File: config.mk
export PLATFORM = ihp-sg13g2
export DESIGN_NAME = serial_subtractor64
export DESIGN_NICKNAME = d
export VERILOG_FILES = /design/src/rtl/serial_subtractor64.sv
export SDC_FILE = /design/constraint.sdc
export NUM_CORES = 1
export LEC_CHECK = 0
export ABC_AREA = 1
export ABC_CLOCK_PERIOD_IN_PS = 1400
export BUFFER_PORTS_ARGS = -buffer_cell sg13g2_buf_2
export CAP_MARGIN = 20
export CORE_MARGIN = 20
export CORE_UTILIZATION = 57
export DETAILED_ROUTE_END_ITERATION = 7
export PLACE_DENSITY = 0.83
export SYNTH_ARGS = -nofsm -noshare
export SYNTH_HDL_FRONTEND = slang
export SYNTH_SLANG_ARGS = --single-unit
File: constraint.sdc
create_clock -name clk -period 1.4 [get_ports clk]
set_input_delay 0.21 -clock clk [delete_from_list [all_inputs] [get_ports clk]]
set_output_delay 0.21 -clock clk [all_outputs]
set_load 0.02 [all_outputs]
File: src/rtl/serial_subtractor64.sv
// Bit-serial two's-complement subtractor: diff = a - b, one bit per clock,
// computed as a + ~b + 1 with the carry register preset to 1.
module serial_subtractor64 #(
   parameter int unsigned WIDTH = 64
) (
   input  logic             clk,
   input  logic             rst,
   input  logic             start,
   input  logic [WIDTH-1:0] a,
   input  logic [WIDTH-1:0] b,
   output logic             busy,
   output logic             done,
   output logic [WIDTH-1:0] diff,
   output logic             borrow,
   output logic             overflow
);

   localparam int unsigned CW = $clog2(WIDTH);

   typedef enum logic [1:0] {
      S_IDLE,
      S_RUN,
      S_DONE
   } state_t;

   state_t           state;
   logic [WIDTH-1:0] op_a;
   logic [WIDTH-1:0] op_b;
   logic [WIDTH-2:0] res;
   logic             carry;
   logic [CW-1:0]    cnt;

   logic             nb;
   logic             sum_bit;
   logic             carry_out;
   logic             last;

   always_comb begin
      nb        = ~op_b[0];
      sum_bit   = op_a[0] ^ nb ^ carry;
      carry_out = (op_a[0] & nb) | (op_a[0] & carry) | (nb & carry);
      last      = (cnt == CW'(WIDTH - 1));
   end

   always_ff @(posedge clk) begin
      if (rst) begin
         state    <= S_IDLE;
         op_a     <= '0;
         op_b     <= '0;
         res      <= '0;
         carry    <= 1'b0;
         cnt      <= '0;
         busy     <= 1'b0;
         done     <= 1'b0;
         diff     <= '0;
         borrow   <= 1'b0;
         overflow <= 1'b0;
      end else begin
         done <= 1'b0;
         case (state)
            S_IDLE, S_DONE: begin
               if (start) begin
                  op_a  <= a;
                  op_b  <= b;
                  carry <= 1'b1;
                  cnt   <= '0;
                  busy  <= 1'b1;
                  state <= S_RUN;
               end else begin
                  busy  <= 1'b0;
                  state <= S_IDLE;
               end
            end
            S_RUN: begin
               // res is one bit short of WIDTH; the final sum bit goes straight into diff.
               op_a  <= op_a >> 1;
               op_b  <= op_b >> 1;
               res   <= (WIDTH-1)'({sum_bit, res} >> 1);
               carry <= carry_out;
               cnt   <= cnt + 1'b1;
               if (last) begin
                  diff     <= {sum_bit, res};
                  borrow   <= ~carry_out;
                  overflow <= carry ^ carry_out;
                  busy     <= 1'b0;
                  done     <= 1'b1;
                  state    <= S_DONE;
               end
            end
            default: begin
               busy  <= 1'b0;
               state <= S_IDLE;
            end
         endcase
      end
   end

endmodule

# Word-level counts from Yosys, hierarchy flattened

Cells that the tools add are included.

Register bits: 268
Input port bits: 131
Output and inout port bits: 68
Logic and storage cells: 49

Add/subtract/negate cells: 1
Eq/ne operators: 5
Mux-type cells: 15
Bitwise gates (word level): 11
Reductions and logical operators: 6

Operator list:

| operator                                                              | count |
|---|---|
| 64-bit case mux with 2 select lines                                   | 2 |
| 64-bit 2-to-1 mux                                                     | 2 |
| 6-bit case mux with 2 select lines                                    | 1 |
| 6-bit by 1-bit adder with 6-bit output, second input constant         | 1 |
| 6-bit equality test, second input constant                            | 1 |
| 6-bit 2-to-1 mux                                                      | 1 |
| 1-bit 2-to-1 mux                                                      | 5 |
| 2-bit inequality test, second input constant                          | 2 |
| 1-bit case mux with 2 select lines                                    | 2 |
| 2-bit case mux with 2 select lines                                    | 1 |
| 2-bit AND reduction                                                   | 2 |
| 2-bit OR reduction                                                    | 2 |
| 1-bit bitwise AND                                                     | 3 |
| 1-bit NOT                                                             | 3 |
| 1-bit XOR                                                             | 3 |
| 2-bit by 1-bit equality test with 1-bit output, second input constant | 1 |
| 2-bit equality test, second input constant                            | 1 |
| 2-bit zero test                                                       | 1 |
| 2-bit 2-to-1 mux                                                      | 1 |
| 1-bit OR                                                              | 2 |
| 2-bit nonzero test                                                    | 1 |

# Logic depth before layout (Yosys ltp)

Gate-level depths: netlist of the first run.

Word-level depth: 5
Gate-level depth with buffers: 11
Gate-level depth less buffers: 7

# Worst setup path before layout of the first run

No wires, ideal clock.

Path type: register to register
From: register state[0]
To: register op_a[14]
Setup time: 0.129 ns
Arrival: 0.937 ns
Data required time: 1.271 ns
Slack: 0.334 ns
Stages on the path, launching flop included: 12
Path buffers: 5
Period minus slack after synthesis: 1.066 ns
Cell sequence: dfrbpq_1 -> inv_1 -> nor2_1 -> buf_2 -> nor2_1 -> buf_4 -> inv_1 -> buf_8 -> buf_8 -> buf_8 -> nor2_1 -> nor3_1

Longest elaborated chain between the ends: 4
Elaborated cells on any way between the ends: 8
Those cells by class: 3 x eq/ne; 1 x mux; 4 x reduce/logical

Ends and longest elaborated chain:

| item                                                                                | line | RTL |
|---|---|---|
| start: declaration                                                                  | 26   | `state_t state;` |
| start signal: assignment                                                            | 47   | `state <= S_IDLE;` |
| start signal: assignment                                                            | 68   | `state <= S_RUN;` |
| start signal: assignment                                                            | 71   | `state <= S_IDLE;` |
| 2-bit equality test / 2-bit zero test (equally long branches)                       | 60   | `case (state)` |
| 2-bit OR reduction                                                                  | 60   |  |
| 2-bit inequality test (no source line) / 2-bit nonzero test (equally long branches) | n/a  |  |
| 2-bit AND reduction (no source line)                                                | n/a  |  |
| end signal: assignment                                                              | 76   | `op_a <= op_a >> 1;` |
| end: declaration                                                                    | 27   | `logic [WIDTH-1:0] op_a;` |

Several ways; a longest one is shown, not always the timed one.
A chain may end at the register's enable or synchronous reset.

# Worst setup path in the final report of the first run

From: register cnt[0]
To: register diff[38]

Longest elaborated chain between the ends: 2

Ends and longest elaborated chain:

| item                                 | line | RTL |
|---|---|---|
| start: declaration                   | 31   | `logic [CW-1:0] cnt;` |
| start signal: assignment             | 80   | `cnt <= cnt + 1'b1;` |
| 6-bit equality test                  | 42   | `last = (cnt == CW'(WIDTH - 1));` |
| 2-bit AND reduction (no source line) | n/a  |  |
| end signal: assignment               | 82   | `diff <= {sum_bit, res};` |
| end: declaration                     | 13   | `output logic [WIDTH-1:0] diff,` |

Every way passes these cells.

==> results of run 1 <==
[flip-flops by register name, indices dropped and copies added, names as in the netlist]
register  count
state         2
op_a         64
diff         64
cnt           6
done          1
carry         1
overflow      1
borrow        1
op_b         64
res          63
[worst max-delay path, delay by kind of cell, from the launching register on]
family                 cells  cell delay [ns]
buffers and inverters      3             0.42
DFF                        1             0.22
and+or+nand+nor            4             0.53
[timing repair]
action / CTS / global route
setup endpoints to repair: 0 / 65
gates resized for setup: 0 / 7
setup buffers: 0 / 4
[metal layers]
layer | GRT usage (%) | vias up | share of wire (%)
Metal1 | - | 5823 | -
Metal2 | 27.0 | 4918 | 54
Metal3 | 15.6 | 260 | 42
Metal4 | 0.107 | 0 | 3.4
Metal5 | 0 | - | 0
[area by class of cell]
cell class,instances,area share [%]
Multi-Input combinational cell,874,26.7
Sequential cell,267,45.3
Tie cell,267,6.71
Inverter,63,1.22
Timing Repair Buffer,431,12.9
Clock buffer,50,7.17
[metrics by stage]
step	total power, W	cell area (um2)	hold slack [ns]	util, %
floorplan	0.0121	24300	0.278	-
global placement	0.0125	26800	0.279	70.2
detailed placement	0.0126	26800	0.284	70.2
CTS	0.0196	28800	0.0926	75.6
global route	0.0201	28900	0.0973	75.8
finish	0.0195	28900	0.114	75.8
[power by group]
group	switching, W	internal [W]	total [W]
clock	0.00225	0.00471	0.00696
sequential	0.000220	0.0110	0.0112
combinational	0.000847	0.000514	0.00136
[logic make-up after synthesis]
group | after synthesis | synth area share, %
xor+xnor | 2 | 0.130
flops | 267 | 58.5
simple gates | 600 | 23.2
compound gates | 272 | 11.2
other cells | 1 | 0.0325
buf+inv | 196 | 6.91
[final timing paths]
path	endpoint	slack, ns	depth (start not counted)
worst max-delay path	diff[38]$_SDFFE_PP0P_	0.12	7
worst min-delay path	op_a[63]$_SDFFE_PP0P_	0.11	2
worst max register to register	diff[38]$_SDFFE_PP0P_	0.12	7
worst min register to register	diff[21]$_SDFFE_PP0P_	0.29	2
[layout by cell type, fill, tap and decap left out, drive strengths merged]
master and n:
a221oi 3, inv 63, a21oi 70, nand2b 3, nand4 66, buf 481
o21ai 195, nand2 76, nor2b 3, a22oi 3, xnor2 2, nor2 134
nor3 251, dfrbpq 267, nand3 67, a21o 1, tiehi 267
==> out/metrics.cfg, run 1 <==
[synthesis]
yosysWarnings=1
syn-cell-area_um2=22300
synthCells=1338
yosysSeqAreaShare_pct=58.5
synth.avg_cell_area_um2=16.7
synthFlopType=dfrbpq_1
synth_top_area_share_pct=58.5
synth_top_area_cell=dfrbpq_1
synthTopCellsByCount=dfrbpq_1, nor3_1, o21ai_1
synthTopCellsByArea=dfrbpq_1, nor3_1, o21ai_1
synth-seq-cells=267
synthDistinctLibCells=23
synth.most_common_cell=dfrbpq_1

[global_route]
grt_pass1_vias=11098
grt_pass1_wl_um=71700
grt-ovfl-total=0
antenna_found_initial=0
grt_max_degree=9
track_usage_pct=10.4

[power]
p_leak_nw=779
vdd_drop_max_v=0.0173
p_per_area_nw_per_um2=677

[layout]
filler_cell_count=1609
antenna_cells=0
layout.nets=2078
area_growth_pct=29.3
drive_above_1_share_pct=15.3
final-seq-area_um2=13100
instances_no_fill=1952
multi_input_area_um2=7710

[timing]
fmax_mhz=780
tightest_slew_ns=0.233
fin_setup_tns_ns=0
drv_fanout=0
fin_skew_ns=0.00829
slew_headroom_pct=90.7
drv_slew=0
finalWorstPathRequiredPeriod_ns=1.28
fin_ws_ns=0.119
fin_crit_sh_pct=91.5
hold_viol=0
setup_violations=0
rsz0062_at_grt=no

[drt]
drc=0
wl_per_cell_um=23.1
vias=11001
metal2_length_um=24500
metal3_length_um=19200
wl_metal4_um=1540
viasPerCell=5.64
first_pass_iters=5
routed_wirelength_um=45200
final_antenna_net_count=0
drtIter0Drc=698

[clock_network]
h-tree-depth=3
hold_buffers=0
cts_tree=built
path_clk_slew_ns=0.02
clock_sinks=267
numCtsBuffers=43
clockBufferDepth=3
clock-root-buffer=buf_8
clock_latency_ns=0.30

[placed_design]
dp_hpwl_um=34900
gp_congestion=0.573
dp_slack_ns=0.0419
placedCellCount=1898
port_buffers=198

[die]
ioPinCount=199
start_util_pct=58.6
fp.dieH_um=238
rows=51
fp.coreArea_um2=38100
dieArea_um2=56600
taps=0
fp.dieW_um=238

[critical_path]
cp_slowest_cell=dfrbpq_1
critPathKind=flop to flop
cp.arrival_ns=1.46
cp-startpoint=cnt[0]$_SDFFE_PP0P_
path_common_cell=buf_1
end_kind=flop
slowest_delay_ns=0.22
r2r_start=cnt[0]$_SDFFE_PP0P_
cp-start-kind=flop
required_ns=1.58
path_cells=nand3_1 > nor3_2 > buf_2 > buf_1 > buf_1 > nand4_1 > nand2_1
path_max_fanout=8

[min_path]
hp-class=input port to flop
min_from=rst

[status]
outcome=finished, final reports clean

[flow_run]
maxCapViolations=0

Note: power is estimated with default switching activity, not from simulation.
==> inputs of run 2 (changes only) <==
--- a/config.mk
+++ b/config.mk
@@ -11,3 +11,2 @@
 export CAP_MARGIN = 20
-export CORE_MARGIN = 20
 export CORE_UTILIZATION = 57
==> constraint.sdc (replaced) <==
create_clock -name clk -period 1.4 [get_ports clk]
set_input_delay 0.14 -clock clk [delete_from_list [all_inputs] [get_ports clk]]
set_output_delay 0.14 -clock clk [all_outputs]
set_load 0.02 [all_outputs]
==> out/metrics.cfg, run 2 (same netlist as run 1, synthesis figures left out) <==
[status]
outcome=finished, final reports clean

[power]
p_leak_nw=816  ; +4.8%
vdd_drop_max_v=0.0122  ; -30%
p_per_area_nw_per_um2=680  ; +0.47%

[drt]
wl_per_cell_um=22.9  ; -0.97%
metal2_length_um=24400  ; -0.41%
drc=0  ; unchanged
drtIter0Drc=741  ; +6.2%
wl_metal4_um=1160  ; -25%
routed_wirelength_um=44600  ; -1.3%
metal3_length_um=19100  ; -0.48%
vias=11012  ; +0.10%
viasPerCell=5.66  ; +0.41%
final_antenna_net_count=0  ; unchanged
first_pass_iters=5  ; unchanged

[layout]
fin_area_um2=28800  ; -0.41%
final-seq-area_um2=13100  ; unchanged
layout.nets=2072  ; -0.29%
antenna_cells=0  ; unchanged
multi_input_area_um2=7720  ; about the same
final_cell_mix=dfrbpq_1, tiehi, nor3_1, buf_2, o21ai_1
area_growth_pct=28.7
reg.largest.list=diff: 64 flops, op_a: 64 flops, op_b: 64 flops
filler_cell_count=1691  ; +5.1%
drive_above_1_share_pct=14.9  ; -0.36 points

[timing]
fin_setup_tns_ns=0  ; unchanged
drv_slew=0  ; unchanged
slew_headroom_pct=90.8  ; +0.12 points
tightest_slew_ns=0.229  ; -0.00308 ns
fin_skew_ns=0.00403  ; -0.00426 ns
finalWorstPathRequiredPeriod_ns=1.30  ; +0.0167 ns
hold_viol=0  ; unchanged
setup_violations=0  ; unchanged
fin_crit_sh_pct=92.7  ; +1.2 points
fmax_mhz=770  ; -1.3%
rsz0062_at_grt=no
drv_fanout=0  ; unchanged

[die]
fp.dieH_um=233  ; -2.1%
fp.coreArea_um2=38800  ; +1.7%
rows=52  ; +2.0%
dieArea_um2=54300  ; -4.2%
taps=0  ; unchanged
start_util_pct=57.6  ; -0.99 points
ioPinCount=199  ; unchanged
fp.dieW_um=233  ; -2.1%

[placed_design]
placed_cell_area_um2=26600  ; -0.43%
dp_hpwl_um=34300  ; -1.6%
gp_congestion=0.573  ; about the same
port_buffers=198  ; unchanged

[clock_network]
path_clk_slew_ns=0.03  ; about the same
clock-root-buffer=buf_8
h-tree-depth=3  ; unchanged
cts_tree=built
numCtsBuffers=43  ; unchanged
clockBufferDepth=3  ; unchanged
clock_sinks=267  ; unchanged
clock_latency_ns=0.30  ; about the same

[critical_path]
critPathKind=flop to flop
cp-start-kind=flop
path_max_fanout=8  ; unchanged
cp.arrival_ns=1.47  ; about the same
required_ns=1.57  ; about the same
end_kind=flop

[global_route]
grt-ovfl-total=0  ; unchanged
antenna_found_initial=0  ; unchanged
grt_max_degree=9  ; unchanged
grt_pass1_wl_um=70800  ; -1.3%
track_usage_pct=10.7  ; +0.38 points
grt_pass1_vias=11147  ; +0.44%

[min_path]
hp-class=input port to flop

[flow_run]
maxCapViolations=0  ; unchanged

==> run 2: cell count changes in the layout (fill, tap and decap cells not counted) <==
| cell | previous run | this run |
|---|---|---|
| buf_4 | 7 | 2 |
| inv_2 | 2 | 3 |
| nor2_2 | 1 | 2 |
| inv_1 | 60 | 59 |
| nor2_1 | 133 | 132 |
| dlygate4sd3_1 | 0 | 1 |
| buf_2 | 228 | 226 |
| buf_8 | 17 | 14 |
| buf_1 | 188 | 191 |
==> run 2: per-stage QoR <==
step           instances  worst slack [ns]  hold WS [ns]  util [%]  power, W
2_1_floorplan       1604             0.334         0.268         -    0.0121
3_3_place_gp        1894            0.0725         0.280      68.7    0.0125
3_5_place_dp        1894            0.0231         0.283      68.7    0.0126
4_1_cts             1945          0.000672        0.0295      74.1    0.0196
5_1_grt             1946           0.00518        0.0420      74.2    0.0201
6_report            1946             0.102        0.0520      74.2    0.0196
==> run 2: area by class of cell <==
class	instances	share of cell area, %
multi-input cells	874	26.8
flip-flops and latches	267	45.5
repair buffers	425	12.5
clock buffers	50	7.20
inverters	63	1.23
tie cells	267	6.74
==> run 2: report_power, final <==
| part | total (W) | switching (W) | internal [W] |
|---|---|---|---|
| Sequential | 0.0112 | 0.000221 | 0.0110 |
| Clock | 0.00699 | 0.00228 | 0.00471 |
| Combinational | 0.00134 | 0.000844 | 0.000495 |
==> run 2: worst max-delay path, stage by stage (launching register included) <==
cell,delay [ns]
dfrbpq_1,0.23
nand3_1,0.18
nor3_2,0.11
buf_2,0.15
buf_2,0.14
buf_2,0.14
nand4_1,0.15
nand2_1,0.07
==> run 2: final timing paths <==
kind,startpoint,end,cells past startpoint,slack (ns)
worst max register to register,cnt[0]$_SDFFE_PP0P_,diff[50]$_SDFFE_PP0P_,7,0.10
worst min-delay path,b[63],op_b[63]$_SDFFE_PP0P_,3,0.05
worst min register to register,diff[17]$_SDFFE_PP0P_,diff[17]$_SDFFE_PP0P_,2,0.29
worst max-delay path,cnt[0]$_SDFFE_PP0P_,diff[50]$_SDFFE_PP0P_,7,0.10
==> run 2: metal layers <==
layer | global-route usage (%) | part of all wire (%)
Metal2 | 27.5 | 55
Metal3 | 16.6 | 43
Metal4 | 0.0161 | 2.6
Metal5 | 0 | 0
==> run 2: repair_timing <==
item                                    4_1_cts  5_1_grt
setup buffers                                 0        1
gates resized for setup                       1        7
endpoints found under the setup margin        1      107
hold buffers                                  1        0
gates cloned                                  0        0
hold endpoints to repair                      1        0
pin swaps                                     0        1
==> inputs of run 3 (changes only) <==
- RECOVER_POWER: default -> 50
==> out/metrics.cfg, run 3 (same netlist as run 1, synthesis figures left out) <==
[status]
outcome=finished, final reports clean

[flow_run]
maxCapViolations=0  ; unchanged

[power]
p_total_w=0.0196  ; about the same
p_leak_nw=813  ; -0.45%
vdd_drop_max_v=0.0131  ; +7.9%
p_per_area_nw_per_um2=683  ; +0.45%

[layout]
instances_no_fill=1946  ; unchanged
area_growth_pct=28.2
layout.nets=2072  ; unchanged
drive_above_1_share_pct=11.4  ; -3.5 points
antenna_cells=0  ; unchanged
filler_cell_count=1735  ; +2.6%
reg.largest.list=diff: 64 flops, op_a: 64 flops, op_b: 64 flops
fin_util_pct=73.8  ; -0.32 points
final_cell_mix=dfrbpq_1, tiehi, buf_1, nor3_1, o21ai_1

[global_route]
antenna_found_initial=0  ; unchanged
grt-ovfl-total=0  ; unchanged
grt_max_degree=9  ; unchanged
track_usage_pct=10.7  ; unchanged
grt_pass1_vias=11147  ; unchanged
grt_pass1_wl_um=70800  ; unchanged

[drt]
final_antenna_net_count=0  ; unchanged
drtIter0Drc=667  ; -10%
routed_wirelength_um=44500  ; -0.21%
vias=10995  ; -0.15%
viasPerCell=5.65  ; -0.15%
drc=0  ; unchanged
first_pass_iters=4  ; -1
wl_per_cell_um=22.9  ; -0.21%

[timing]
slew_headroom_pct=90.9  ; about the same
fin_setup_tns_ns=0  ; unchanged
setup_violations=0  ; unchanged
finalWorstPathRequiredPeriod_ns=1.30  ; -0.000210 ns
hold_viol=0  ; unchanged
fin_crit_sh_pct=92.7  ; about the same
drv_fanout=0  ; unchanged
fmax_mhz=770  ; about the same
drv_slew=0  ; unchanged
rsz0062_at_grt=no
worst_hold_slack_ns=0.0522  ; +0.000178 ns
fin_skew_ns=0.00419  ; +0.000165 ns
tightest_slew_ns=0.228  ; -0.000994 ns

[die]
dieArea_um2=54300  ; unchanged
rows=52  ; unchanged
fp.coreArea_um2=38800  ; unchanged
start_util_pct=57.6  ; unchanged
fp.dieW_um=233  ; unchanged
fp.dieH_um=233  ; unchanged
taps=0  ; unchanged
ioPinCount=199  ; unchanged

[clock_network]
cts_tree=built
clock_sinks=267  ; unchanged
path_clk_slew_ns=0.03  ; about the same
clockBufferDepth=3  ; unchanged
clock-root-buffer=buf_8
numCtsBuffers=43  ; unchanged
clock_latency_ns=0.30  ; about the same
h-tree-depth=3  ; unchanged

[critical_path]
cp_slowest_cell=dfrbpq_1
critPathKind=flop to flop
cp.arrival_ns=1.47  ; about the same
cp-start-kind=flop
path_max_fanout=8  ; unchanged
end_kind=flop
path_common_cell=buf_2
path_cells=nand3_1 > nor3_2 > buf_2 > buf_2 > buf_2 > nand4_1 > nand2_1
slowest_delay_ns=0.23  ; about the same
required_ns=1.57  ; about the same

[min_path]
hp-class=input port to flop

[placed_design]
dp_hpwl_um=34300  ; unchanged
placedCellCount=1894  ; unchanged
gp_congestion=0.573  ; unchanged
port_buffers=198  ; unchanged

==> run 3: cell types whose count changed in the layout (fill, tap and decap cells not counted) <==
cell   delta
buf_2    -69
buf_1    +69
==> run 3: worst paths after layout <==
path              slack (ns)  cells past startpoint                     to                  start
setup / recovery        0.10                      7  diff[50]$_SDFFE_PP0P_    cnt[0]$_SDFFE_PP0P_
hold / removal          0.05                      3  op_b[63]$_SDFFE_PP0P_                  b[63]
setup reg to reg        0.10                      7  diff[50]$_SDFFE_PP0P_    cnt[0]$_SDFFE_PP0P_
hold reg to reg         0.29                      2  diff[17]$_SDFFE_PP0P_  diff[17]$_SDFFE_PP0P_
==> run 3: where the power goes <==
| part | switching, W | total [W] | internal (W) |
|---|---|---|---|
| clock network | 0.00229 | 0.00699 | 0.00471 |
| registers | 0.000221 | 0.0112 | 0.0110 |
| logic | 0.000846 | 0.00134 | 0.000494 |
==> run 3: cell type report <==
class,count,area [um2],area share (%)
repair buffers,425,3470,12.1
clock buffers,50,2070,7.24
tie cells,267,1940,6.77
flip-flops and latches,267,13100,45.7
inverters,63,354,1.24
multi-input cells,874,7720,27.0
==> run 3: critical path, delay by kind of cell, from the launching register on <==
kind | cells | cell delay, ns
buf+inv | 3 | 0.43
flops | 1 | 0.23
simple gates | 4 | 0.51
==> run 3: metrics by stage <==
stage	instance area, um2	setup WS (ns)
finish	28600	0.102
CTS	28700	0.000672
global placement	26600	0.0725
floorplan	24300	0.334
global route	28600	0.00518
detailed placement	26600	0.0231
==> run 3: what timing repair did <==
item / in CTS / in global routing
endpoints found under the hold margin: 1 / 0
hold buffers: 1 / 0
setup endpoints to repair: 1 / 107
setup buffers: 0 / 1
resized for setup: 1 / 7
pin swaps: 0 / 1
==> run 3: metal layers <==
metal | vias to the layer above | GRT usage (%) | wire [um]
Metal5 | - | 0 | 0
Metal4 | 0 | 0.0161 | 1140
Metal3 | 265 | 16.6 | 19000
Metal2 | 4912 | 27.5 | 24400
Metal1 | 5818 | - | -
